--- config.mk ---
export PLATFORM = asap7
export DESIGN_NAME = tdm_demux_1_to_2
export DESIGN_NICKNAME = d
export VERILOG_FILES = /design/src/rtl/tdm_demux_1_to_2.sv
export SDC_FILE = /design/constraint.sdc
export NUM_CORES = 1
export LEC_CHECK = 0
export ABC_AREA = 1
export BUFFER_PORTS_ARGS = -buffer_cell BUFx2_ASAP7_75t_R
export CAP_MARGIN = 0
export CORE_UTILIZATION = 61
export CORNER = BC
export DETAILED_ROUTE_END_ITERATION = 7
export PLACE_DENSITY = 0.93
export SLEW_MARGIN = 20
export SYNTH_ARGS = -nofsm -noshare
export SYNTH_HDL_FRONTEND = slang
export SYNTH_SLANG_ARGS = --single-unit
--- constraint.sdc ---
# times in ps, capacitances in fF
create_clock -name i_clk -period 280 [get_ports i_clk]
set_clock_uncertainty 10 [all_clocks]
set_input_delay 70 -clock i_clk [delete_from_list [all_inputs] [get_ports i_clk]]
set_output_delay 70 -clock i_clk [all_outputs]
set_load 5 [all_outputs]
--- src/rtl/tdm_demux_1_to_2.sv ---
// tdm_demux_1_to_2
//   Splits a serial, MSB-first, time-multiplexed bit stream into two
//   DATA_W-bit channel words. A frame is DATA_W bits of channel 0 followed
//   immediately by DATA_W bits of channel 1. i_sync marks the first bit of
//   every frame.
//
// Ports
//   i_clk       rising-edge clock
//   i_rst_n     asynchronous active-low reset
//   i_en        block disable (1 = held idle, 0 = running)
//   i_sync      frame marker, high on channel-0 MSB
//   i_data      serial data, one bit per clock
//   o_data_0    last complete channel-0 word
//   o_data_1    last complete channel-1 word
//   o_valid_0   one-cycle pulse when o_data_0 updates
//   o_valid_1   one-cycle pulse when o_data_1 updates
//   o_sync_err  one-cycle pulse on a framing error
//   o_busy      high while the deframer is not idle
module tdm_demux_1_to_2 #(
  parameter int DATA_W = 8
) (
  input  logic              i_clk,
  input  logic              i_rst_n,
  input  logic              i_en,
  input  logic              i_sync,
  input  logic              i_data,
  output logic [DATA_W-1:0] o_data_0,
  output logic [DATA_W-1:0] o_data_1,
  output logic              o_valid_0,
  output logic              o_valid_1,
  output logic              o_sync_err,
  output logic              o_busy
);

  localparam int CW = (DATA_W > 2) ? $clog2(DATA_W) : 1;
  localparam logic [CW-1:0] CNT_LAST = CW'(DATA_W - 1);
  localparam logic [CW-1:0] CNT_ONE  = CW'(1);

  typedef enum logic [1:0] {
    IDLE,
    SLOT0,
    SLOT1
  } state_t;

  state_t            state;
  logic [CW-1:0]     cnt;
  logic [DATA_W-1:0] shift;
  logic [DATA_W-1:0] shift_in;
  logic              frame_start;

  assign shift_in    = {shift[DATA_W-2:0], i_data};
  // Bit 0 of SLOT0 is only reached after a completed frame and must carry sync.
  assign frame_start = (state == SLOT0) && (cnt == '0);
  assign o_busy      = (state != IDLE);

  always_ff @(posedge i_clk or negedge i_rst_n) begin
    if (!i_rst_n) begin
      state      <= IDLE;
      cnt        <= '0;
      shift      <= '0;
      o_data_0   <= '0;
      o_data_1   <= '0;
      o_valid_0  <= 1'b0;
      o_valid_1  <= 1'b0;
      o_sync_err <= 1'b0;
    end else begin
      o_valid_0  <= 1'b0;
      o_valid_1  <= 1'b0;
      o_sync_err <= 1'b0;
      if (i_en) begin
        state <= IDLE;
        cnt   <= '0;
      end else begin
        case (state)
          IDLE: begin
            if (i_sync) begin
              shift <= shift_in;
              cnt   <= CNT_ONE;
              state <= SLOT0;
            end
          end
          default: begin
            if (frame_start) begin
              if (i_sync) begin
                shift <= shift_in;
                cnt   <= CNT_ONE;
              end else begin
                o_sync_err <= 1'b1;
                state      <= IDLE;
                cnt        <= '0;
              end
            end else if (i_sync) begin
              // Misplaced sync beats word completion: restart on this bit.
              o_sync_err <= 1'b1;
              shift      <= shift_in;
              cnt        <= CNT_ONE;
              state      <= SLOT0;
            end else begin
              shift <= shift_in;
              if (cnt == CNT_LAST) begin
                cnt <= '0;
                if (state == SLOT0) begin
                  o_data_0  <= shift_in;
                  o_valid_0 <= 1'b1;
                  state     <= SLOT1;
                end else begin
                  o_data_1  <= shift_in;
                  o_valid_1 <= 1'b1;
                  state     <= SLOT0;
                end
              end else begin
                cnt <= cnt + CNT_ONE;
              end
            end
          end
        endcase
      end
    end
  end

endmodule
After elaboration in Yosys (flattened, before gate mapping)
Cells that the tools add are included.
{"block": "classes", "n_reduce_logical": 8, "n_addsub": 1, "n_eq_ne": 4, "bitwise": 5, "n_mux": 35}
{"op": "8-bit two-way mux", "count": 3}
{"op": "1-bit two-way mux", "count": 18}
{"op": "3-bit two-way mux", "count": 6}
{"op": "2-bit two-way mux", "count": 8}
{"op": "6-bit AND reduction", "count": 2}
{"op": "1-bit NOT", "count": 5}
{"op": "4-bit by 3-bit inequality test with 1-bit output, second input constant", "count": 1}
{"op": "4-bit nonzero test", "count": 1}
{"op": "3-bit by 1-bit adder with 3-bit output, second input constant", "count": 1}
{"op": "3-bit equality test, second input constant", "count": 1}
{"op": "3-bit logical NOT", "count": 1}
{"op": "3-bit inequality test, second input constant", "count": 1}
{"op": "3-bit AND reduction", "count": 1}
{"op": "2-bit by 1-bit equality test with 1-bit output, second input constant", "count": 1}
{"op": "2-bit logical NOT", "count": 1}
{"op": "2-bit nonzero test", "count": 1}
{"op": "1-bit logical AND", "count": 1}
{"block": "totals", "input_bits": 5, "register_bits": 32, "elab_cells": 61, "output_inout_bits": 20}

Depth between registers and ports, before layout
Gate-level depths: netlist (run 1).
{"block": "logic_depth", "ltp_word": 7, "mapped_depth": 7, "ltp_nobuf": 7}

Worst setup path after synthesis (run 1)
OpenSTA, ideal clock, no wires.
{"block": "synth_path", "path_type": "in2reg", "from": "input i_sync", "to": "register o_data_0[0]", "required_time_ps": 255.2, "stages": 7, "arrival_time_ps": 181.4, "setup_slack_ps": 73.9, "cell_sequence": "BUFx3 INVx4 NAND2x2 NOR2x2 NAND2x2 BUFx6f AO21x1"}
{"block": "synth_between", "elab_chain_cells": 2}
{"item": "start: declaration", "line_no": "25", "rtl": "input logic i_sync,"}
{"item": "1-bit NOT (no line)"}
{"item": "6-bit AND reduction (no line)"}
{"item": "end signal: assignment", "line_no": "103", "rtl": "o_data_0 <= shift_in;"}
{"item": "end: declaration", "line_no": "27", "rtl": "output logic [DATA_W-1:0] o_data_0,"}
Every way passes these cells.
A chain may end at the register's enable or synchronous reset.

Worst setup path after layout (run 1)
{"block": "layout_path", "from": "register state[1]", "to": "output o_busy"}
{"block": "layout_between", "elab_chain_cells": 1}
{"item": "start: declaration", "line_no": "45", "rtl": "state_t state;"}
{"item": "start signal: assignment", "line_no": "58", "rtl": "state <= IDLE;"}
{"item": "start signal: assignment", "line_no": "71", "rtl": "state <= IDLE;"}
{"item": "start signal: assignment", "line_no": "79", "rtl": "state <= SLOT0;"}
{"item": "2-bit nonzero test", "line_no": "54", "rtl": "assign o_busy = (state != IDLE);"}
{"item": "end: declaration", "line_no": "32", "rtl": "output logic o_busy"}
Every way passes these cells.

==> flow_summary.json, run 1 <==
{
  "die_x_um": 8.20,
  "wire_per_inst_um": 1.35,
  "critical_path.max_fanout": 5,
  "cts_buffers": 5,
  "slew_headroom": 0.683,
  "htreeDepth": 2,
  "swShare": 0.413,
  "worstPathCellList": "NAND2x2 -> BUFx2",
  "finalWeightedCongestion": 0.520,
  "synth_top_flop_cell": "DFFASRHQNx1",
  "syn_area_per_cell_um2": 0.142,
  "seqPwrFrac": 0.399,
  "seq_area_um2": 11.8,
  "worst_slack_ps": 44.8,
  "cp-end-kind": "primary output",
  "cts.sinks": 31,
  "first_iter_violations": 40,
  "netlist_instances": 165,
  "crit_buf_inv": 1,
  "synthArstFlopShare": 1.00,
  "cts_root_buf": "BUFx2",
  "maxSlewViolCount": 0,
  "cts_setup_buffers": 0,
  "yosysWarnings": 1,
  "slowest_stage": "DFFASRHQNx1",
  "synth.distinct_cells": 21,
  "drt_wl_total_um": 363,
  "slowest_delay_ps": 66,
  "syn2layout_area_growth_pct": 20.3,
  "period_needed_ps": 235,
  "crit_family": "flip-flops",
  "setup_viol": 0,
  "track_usage": 0.0721,
  "fmax_mhz": 4250,
  "ctsResizeCount": 0,
  "ys_seq_elements": 31,
  "multiInputGateArea_um2": 9.29,
  "die_y_um": 8.20,
  "power_w": 0.000413,
  "rsz0062_at_grt": "no",
  "dp_hpwl_um": 286,
  "core-area_um2": 36.6,
  "pwr_density_cell_nw_per_um2": 14700,
  "cts_tree": "built",
  "grt_max_degree": 32,
  "drc_errors": 0,
  "ir_drop_uv": 5090,
  "initial_utilization": 0.640,
  "combPwrFrac": 0.301,
  "maxCapViolCount": 0,
  "critical_path_class": "reg -> out",
  "grt_overflow": 0,
  "fin_crit_sh": 0.840,
  "ioPinCount": 25,
  "status": "finished clean",
  "fill_cells": 192,
  "cts_max_path_buffers": 2,
  "power.leakage_nw": 12.6,
  "syn_area_um2": 23.4,
  "vias": 1523,
  "critPathRequiredTime_ps": 200,
  "place_ws_ps": 62.6,
  "holdBufCountCts": 0,
  "drtPass1Iterations": 2,
  "die_area_um2": 67.2,
  "clockPowerShare": 0.300,
  "yosysSeqAreaShare": 0.502,
  "hold_viol": 0,
  "drive_gt1_frac": 0.232,
  "worst_pin_slew_ps": 102,
  "io_buffers": 24,
  "grt_pass1_wl_um": 613,
  "vias_per_cell": 5.68,
  "finalNetCount": 228,
  "p_int_w": 0.000243,
  "start_kind": "flip-flop",
  "grt_pass1_vias": 1438,
  "num_rows": 22,
  "crit_arrival_ps": 155,
  "p_switching_w": 0.000171,
  "clk_pin_slew_ps": 24,
  "drtAntennaViolNets": 0,
  "min_path_type": "reg -> reg",
  "insertion_delay_ps": 37,
  "antenna_cells": 0,
  "finalSetupTns_ps": 0
}
[Yosys cell counts, types with 3 or more instances]
cell	number	share of area
BUFx6f	3	0.019
AND2x2	5	0.019
DFFASRHQNx1	31	0.50
NAND2x2	5	0.031
NOR2x2	3	0.019
OAI21x1	19	0.095
NOR2x1	15	0.056
AOI21x1	3	0.015
AND3x1	8	0.030
INVx1	36	0.067
AO21x1	19	0.071
NAND2x1	5	0.019
[flip-flops by register name (all words and copies together) (netlist names)]
register,flops
state,2
o_data_0,8
o_sync_err,1
o_valid_0,1
o_valid_1,1
shift,7
o_data_1,8
cnt,3
[layout by cell type (no fill, tap or decap)]
cell type / n
OA21x2: 2
DFFASRHQNx1: 31
INVx1: 36
TIEHIx1: 31
OR2x2: 1
AND2x2: 5
NAND2x1: 5
OAI21x1: 19
AOI21x1: 3
AND3x1: 8
BUFx3: 1
AO21x1: 19
BUFx12: 1
NAND3x1: 2
OAI22x1: 2
NOR2x1: 15
NOR2x2: 3
BUFx2: 29
INVx3: 3
NAND2x2: 5
OR4x1: 1
INVx4: 1
BUFx8: 1
[layer usage]
metal	global-route usage	up-vias	wire, µm
M7	0	-	0
M6	0	0	0
M5	0.0284	0	12
M4	0.0301	21	28
M3	0.146	69	198
M2	0.151	839	124
M1	-	594	-
[area by class of cell]
class                   count  share of cell area
clock buffers               7              0.0274
clock inverters             1             0.00259
inverters                  39              0.0642
multi-input cells          90               0.330
flip-flops and latches     31               0.417
well taps                  44              0.0455
tie cells                  31              0.0481
repair buffers             25              0.0652
[kinds of logic (layout without fill, tap and decap cells)]
logic type / Yosys count / count (layout) / synth area share
compound gates: 45 / 45 / 0.202
other cells: 1 / 31 / 0.00187
simple gates: 45 / 45 / 0.195
buf+inv: 43 / 72 / 0.0996
flops: 31 / 31 / 0.502
[power by group through the flow]
stage	logic (W)	clock network, W	registers [W]
after global placement	0.000123	0	0.000168
after global routing	0.000131	0.000130	0.000166
after floorplan	0.000113	0	0.000166
final	0.000124	0.000124	0.000165
after detailed placement	0.000125	0	0.000169
after CTS	0.000125	0.000125	0.000165
[worst paths after layout]
| check | from | to | slack [ps] | depth (start not counted) |
|---|---|---|---|---|
| max | state[1]$_DFFE_PN0P_ | o_busy | 45 | 2 |
| min | shift[3]$_DFFE_PN0N_ | shift[4]$_DFFE_PN0N_ | 29 | 1 |
| max reg2reg | cnt[1]$_DFFE_PN0P_ | o_data_0[2]$_DFFE_PN0P_ | 78 | 4 |
| min reg2reg | shift[3]$_DFFE_PN0N_ | shift[4]$_DFFE_PN0N_ | 29 | 1 |
| max in group asynchronous | i_rst_n | state[1]$_DFFE_PN0P_ | 200 | 1 |
| min in group asynchronous | i_rst_n | o_data_0[6]$_DFFE_PN0P_ | 34 | 1 |
[worst reg2reg max path, stage by stage (launching register included)]
cell and delay (ps):
DFFASRHQNx1 58, NOR2x1 25, AND2x2 33, NAND2x2 35, AO21x1 27
[per-stage QoR]
| stage | area, µm² | utilization | std cells | hold WS (ps) |
|---|---|---|---|---|
| after floorplan | 24.7 | - | 195 | 30.4 |
| after global placement | 27.3 | 0.747 | 260 | 31.7 |
| after detailed placement | 27.3 | 0.747 | 260 | 31.8 |
| after CTS | 28.2 | 0.770 | 268 | 29.9 |
| after global routing | 28.2 | 0.770 | 268 | 30.0 |
| final | 28.2 | 0.770 | 268 | 29.5 |
Note: power is estimated with default switching activity, not from simulation.
==> inputs of run 2 (changes only) <==
--- a/config.mk
+++ b/config.mk
@@ -8,10 +8,10 @@
 export ABC_AREA = 1
 export BUFFER_PORTS_ARGS = -buffer_cell BUFx2_ASAP7_75t_R
 export CAP_MARGIN = 0
-export CORE_UTILIZATION = 61
+export CORE_UTILIZATION = 57
 export CORNER = BC
 export DETAILED_ROUTE_END_ITERATION = 7
-export PLACE_DENSITY = 0.93
+export PLACE_DENSITY = 0.89
 export SLEW_MARGIN = 20
 export SYNTH_ARGS = -nofsm -noshare
 export SYNTH_HDL_FRONTEND = slang
==> constraint.sdc (replaced) <==
# times in ps, capacitances in fF
create_clock -name i_clk -period 230 [get_ports i_clk]
set_clock_uncertainty 10 [all_clocks]
set_input_delay 57.5 -clock i_clk [delete_from_list [all_inputs] [get_ports i_clk]]
set_output_delay 57.5 -clock i_clk [all_outputs]
set_load 5 [all_outputs]
==> run 2 against run 1 <==
Compared with the run above: sequential power increased by 21%; sequential share of layout area decreased by 0.086 points; flip-flop and latch count unchanged.
==> flow_summary.json, run 2 (synthesized netlist as in run 1, its figures left out) <==
{
  "start_kind": "flip-flop",
  "status": "finished clean",
  "worstPathCellList": "NAND2x2 -> BUFx2",
  "htreeDepth": 2,
  "worstRegToRegCells": 4,
  "die_area_um2": 70.7,
  "maxCapViolCount": 0,
  "track_usage": 0.0682,
  "clk_pin_slew_ps": 23,
  "clockPowerShare": 0.300,
  "seqPwrFrac": 0.398,
  "cts_root_buf": "BUFx2",
  "dp_hpwl_um": 271,
  "setup_viol": 0,
  "grt_max_degree": 32,
  "p_int_w": 0.000296,
  "worst_slack_ps": 6.64,
  "vias_per_cell": 5.44,
  "wire_per_inst_um": 1.26,
  "syn2layout_area_growth_pct": 20.6,
  "initial_utilization": 0.592,
  "drtPass1Iterations": 3,
  "cp-end-kind": "primary output",
  "ir_drop_uv": 6880,
  "drive_gt1_frac": 0.232,
  "r2r-end": "o_data_0[1]$_DFFE_PN0P_",
  "wl_m4_um": 30,
  "drc_errors": 0,
  "wl_m2_um": 117,
  "antenna_cells": 0,
  "cts_buffers": 5,
  "hold_viol": 0,
  "place_ws_ps": 26.1,
  "vias": 1468,
  "worst_pin_slew_ps": 101,
  "crit_arrival_ps": 156,
  "maxSlewViolCount": 0,
  "cts.sinks": 31,
  "fin_crit_sh": 0.971,
  "finalWeightedCongestion": 0.486,
  "pwr_density_cell_nw_per_um2": 17800,
  "core-area_um2": 39.6,
  "final_cells": 270,
  "finalSetupTns_ps": 0,
  "die_x_um": 8.41,
  "finalNetCount": 228,
  "grt_pass1_wl_um": 591,
  "ctsResizeCount": 0,
  "first_iter_violations": 47,
  "critPathRequiredTime_ps": 163,
  "p_switching_w": 0.000207,
  "ioPinCount": 25,
  "rrSetupSlack_ps": 30,
  "cts_max_path_buffers": 2,
  "critical_path.max_fanout": 5,
  "rsz0062_at_grt": "no",
  "insertion_delay_ps": 37,
  "combPwrFrac": 0.301,
  "fill_cells": 211,
  "slew_headroom": 0.685,
  "min_path_type": "in -> async",
  "period_needed_ps": 223,
  "final_common_cell": "INVx1",
  "mostFrequentLayoutCells": "36 x INVx1, 31 x DFFASRHQNx1, 31 x TIEHIx1, 29 x BUFx2",
  "route.m3.wl_um": 179,
  "num_rows": 23,
  "top_regs": "o_data_0 (8), o_data_1 (8), shift (7)",
  "die_y_um": 8.41,
  "cts_setup_buffers": 0,
  "slowest_stage": "DFFASRHQNx1",
  "cts_tree": "built",
  "drt_wl_total_um": 339,
  "holdBufCountCts": 0,
  "grt_pass1_vias": 1403,
  "r2r_start": "cnt[1]$_DFFE_PN0P_",
  "power_w": 0.000502,
  "grt_overflow": 0,
  "placedCellCount": 262,
  "critical_path_class": "reg -> out",
  "drtAntennaViolNets": 0,
  "io_buffers": 24,
  "power.leakage_nw": 12.6,
  "fmax_mhz": 4480,
  "slowest_delay_ps": 67,
  "swShare": 0.412
}
## run 2: cell counts in the layout (fill, tap and decap cells not counted)
No cell type changed its count.
## run 2: through the flow
stage	area (µm²)	hold WS (ps)	util
after CTS	28.2	24.2	0.713
after detailed placement	27.4	31.9	0.692
after global placement	27.4	31.8	0.692
after global routing	28.2	21.8	0.713
after floorplan	24.7	30.4	-
final	28.2	21.8	0.713
## run 2: worst max path at each step
stage	cells after the start	from	end	slack (ps)
floorplan	7	state[1]$_DFFE_PN0P_	shift[1]$_DFFE_PN0N_	29
global route	2	state[1]$_DFFE_PN0P_	o_busy	2
finish	2	state[1]$_DFFE_PN0P_	o_busy	7
global placement	7	i_en	o_data_1[2]$_DFFE_PN0P_	29
detailed placement	7	i_en	o_data_1[7]$_DFFE_PN0P_	26
CTS	2	state[1]$_DFFE_PN0P_	o_busy	6
## run 2: layout make-up
| cell class | count | area [µm²] | area share |
|---|---|---|---|
| tie cells | 31 | 1.36 | 0.0480 |
| flip-flops and latches | 31 | 11.8 | 0.416 |
| inverters | 39 | 1.81 | 0.0640 |
| well taps | 46 | 1.34 | 0.0475 |
| repair buffers | 25 | 1.84 | 0.0651 |
| clock inverters | 1 | 0.0729 | 0.00258 |
| clock buffers | 7 | 0.773 | 0.0274 |
| multi-input cells | 90 | 9.29 | 0.329 |
## run 2: power groups by stage
| stage | registers [W] | logic, W | clock network, W |
|---|---|---|---|
| 6_report | 0.000200 | 0.000151 | 0.000151 |
| 5_1_grt | 0.000202 | 0.000160 | 0.000157 |
| 4_1_cts | 0.000200 | 0.000152 | 0.000152 |
| 3_5_place_dp | 0.000205 | 0.000152 | 0 |
| 3_3_place_gp | 0.000204 | 0.000151 | 0 |
| 2_1_floorplan | 0.000202 | 0.000137 | 0 |
## run 2: critical path, delay by kind of cell (launching register included)
family                 cells  cell delay [ps]
DFF                        1               67
and+or+nand+nor            1               27
buffers and inverters      1               25
## run 2: layer usage
metal / GRT usage / vias up / share of wire
M1: - / 594 / -
M2: 0.136 / 802 / 0.35
M3: 0.140 / 52 / 0.53
M4: 0.0318 / 20 / 0.088
M5: 0.0277 / 0 / 0.035
M6: 0 / 0 / 0
M7: 0 / - / 0
==> inputs of run 3 (changes only) <==
--- a/config.mk
+++ b/config.mk
@@ -8,6 +8,7 @@
 export ABC_AREA = 1
 export BUFFER_PORTS_ARGS = -buffer_cell BUFx2_ASAP7_75t_R
 export CAP_MARGIN = 0
+export CORE_MARGIN = 0.5
 export CORE_UTILIZATION = 57
 export CORNER = BC
 export DETAILED_ROUTE_END_ITERATION = 7
==> run 3 against run 2 <==
Compared with the run above: sequential power about the same; power decreased by 1.7%; count of clock-buffer cells in the layout unchanged; via count increased by 2.7%; first-iteration DRC count increased by 2.1%; critical path depth unchanged; largest power group unchanged; flip-flop and latch count unchanged; routed wire length decreased by 0.29%.
==> flow_summary.json, run 3 (synthesized netlist as in run 1, its figures left out) <==
{
  "drive_gt1_frac": 0.229,
  "clk_pin_slew_ps": 21,
  "setup_viol": 0,
  "dp_hpwl_um": 268,
  "status": "finished clean",
  "crit_family": "flip-flops",
  "ioPinCount": 25,
  "rrSetupSlack_ps": 32,
  "initial_utilization": 0.597,
  "finalSetupTns_ps": 0,
  "vias_per_cell": 5.60,
  "grt_pass1_vias": 1457,
  "drtPass1Iterations": 2,
  "first_iter_violations": 48,
  "crit_arrival_ps": 155,
  "fmax_mhz": 4490,
  "finalWeightedCongestion": 0.484,
  "pwr_density_cell_nw_per_um2": 17500,
  "maxUsedRoutingLayer": "M5",
  "wl_m4_um": 28,
  "top_regs": "o_data_0 (8), o_data_1 (8), shift (7)",
  "cts.sinks": 31,
  "wl_m2_um": 115,
  "postPlaceCellArea_um2": 27.4,
  "worstPathCellList": "NAND2x2 -> BUFx2",
  "track_usage": 0.0916,
  "hold_viol": 0,
  "die_x_um": 7.41,
  "power.leakage_nw": 12.6,
  "min_path_type": "in -> async",
  "crit_buf_inv": 1,
  "critPathRequiredTime_ps": 163,
  "multiInputGateArea_um2": 9.29,
  "rsz0062_at_grt": "no",
  "fin_crit_sh": 0.969,
  "die_area_um2": 54.9,
  "fill_cells": 220,
  "cp-end-kind": "primary output",
  "seq_area_um2": 11.8,
  "maxCapViolCount": 0,
  "mostFrequentLayoutCells": "36 x INVx1, 31 x DFFASRHQNx1, 31 x TIEHIx1, 29 x BUFx2",
  "fin_area_um2": 28.2,
  "cts_buffers": 5,
  "htreeDepth": 2,
  "drtAntennaViolNets": 0,
  "die_y_um": 7.41,
  "slew_headroom": 0.696,
  "period_needed_ps": 223,
  "maxSlewViolCount": 0,
  "grt_overflow": 0,
  "vias": 1507,
  "route.m3.wl_um": 177,
  "critical_path.max_fanout": 5,
  "antenna_cells": 0,
  "ctsResizeCount": 0,
  "critical_path_class": "reg -> out",
  "insertion_delay_ps": 35,
  "cts_max_path_buffers": 2,
  "grt_pass1_wl_um": 591,
  "slowest_delay_ps": 66,
  "holdBufCountCts": 0,
  "ir_drop_uv": 5610,
  "finalNetCount": 228,
  "worst_pin_slew_ps": 97.2,
  "start_kind": "flip-flop",
  "drc_errors": 0,
  "final_common_cell": "INVx1",
  "slowest_stage": "DFFASRHQNx1",
  "wire_per_inst_um": 1.26,
  "cts_root_buf": "BUFx2",
  "drt_wl_total_um": 338,
  "core-area_um2": 39.2,
  "io_buffers": 24,
  "cts_setup_buffers": 0,
  "grt_max_degree": 32,
  "num_rows": 23,
  "cts_tree": "built",
  "syn2layout_area_growth_pct": 20.2
}
-- run 3: path summary, 6_finish.rpt --
kind | to | cells after the start | start
setup / recovery | o_busy | 2 | state[1]$_DFFE_PN0P_
setup reg to reg | o_data_0[6]$_DFFE_PN0P_ | 4 | cnt[1]$_DFFE_PN0P_
min in group i_clk | shift[0]$_DFFE_PN0N_ | 3 | i_data
hold / removal | o_valid_1$_DFF_PN0_ | 1 | i_rst_n
hold reg to reg | shift[3]$_DFFE_PN0N_ | 1 | shift[2]$_DFFE_PN0N_
max in group asynchronous | shift[2]$_DFFE_PN0N_ | 1 | i_rst_n
-- run 3: routing by layer --
metal / vias to the layer above / GRT usage
M1: 593 / -
M2: 809 / 0.191
M3: 85 / 0.193
M4: 20 / 0.0202
M5: 0 / 0.0462
M6: 0 / 0
M7: - / 0
-- run 3: area by class of cell --
type                       instances  area share
sequential                        31       0.417
multi-input combinational         90       0.330
timing repair buffer              25      0.0653
inverter                          39      0.0642
tie                               31      0.0482
tap                               46      0.0476
clock buffer                       7      0.0274
-- run 3: per-stage QoR --
| step | instances | setup slack [ps] | utilization | hold slack [ps] | power, W |
|---|---|---|---|---|---|
| global route | 269 | 0.301 | 0.718 | 25.6 | 0.000511 |
| floorplan | 195 | 29.4 | - | 30.4 | 0.000339 |
| CTS | 269 | 6.17 | 0.718 | 25.3 | 0.000496 |
| global placement | 262 | 28.5 | 0.698 | 31.7 | 0.000355 |
| detailed placement | 262 | 25.2 | 0.698 | 31.9 | 0.000356 |
| finish | 269 | 7.20 | 0.718 | 23.7 | 0.000494 |
-- run 3: where the power goes --
part | switching, W | total (W) | internal [W] | leakage (nW)
sequential | 0.0000312 | 0.000200 | 0.000169 | 3.18
clock | 0.0000648 | 0.000143 | 0.0000778 | 0.598
combinational | 0.000104 | 0.000151 | 0.0000466 | 8.78
total | 0.000200 | 0.000494 | 0.000293 | 12.6
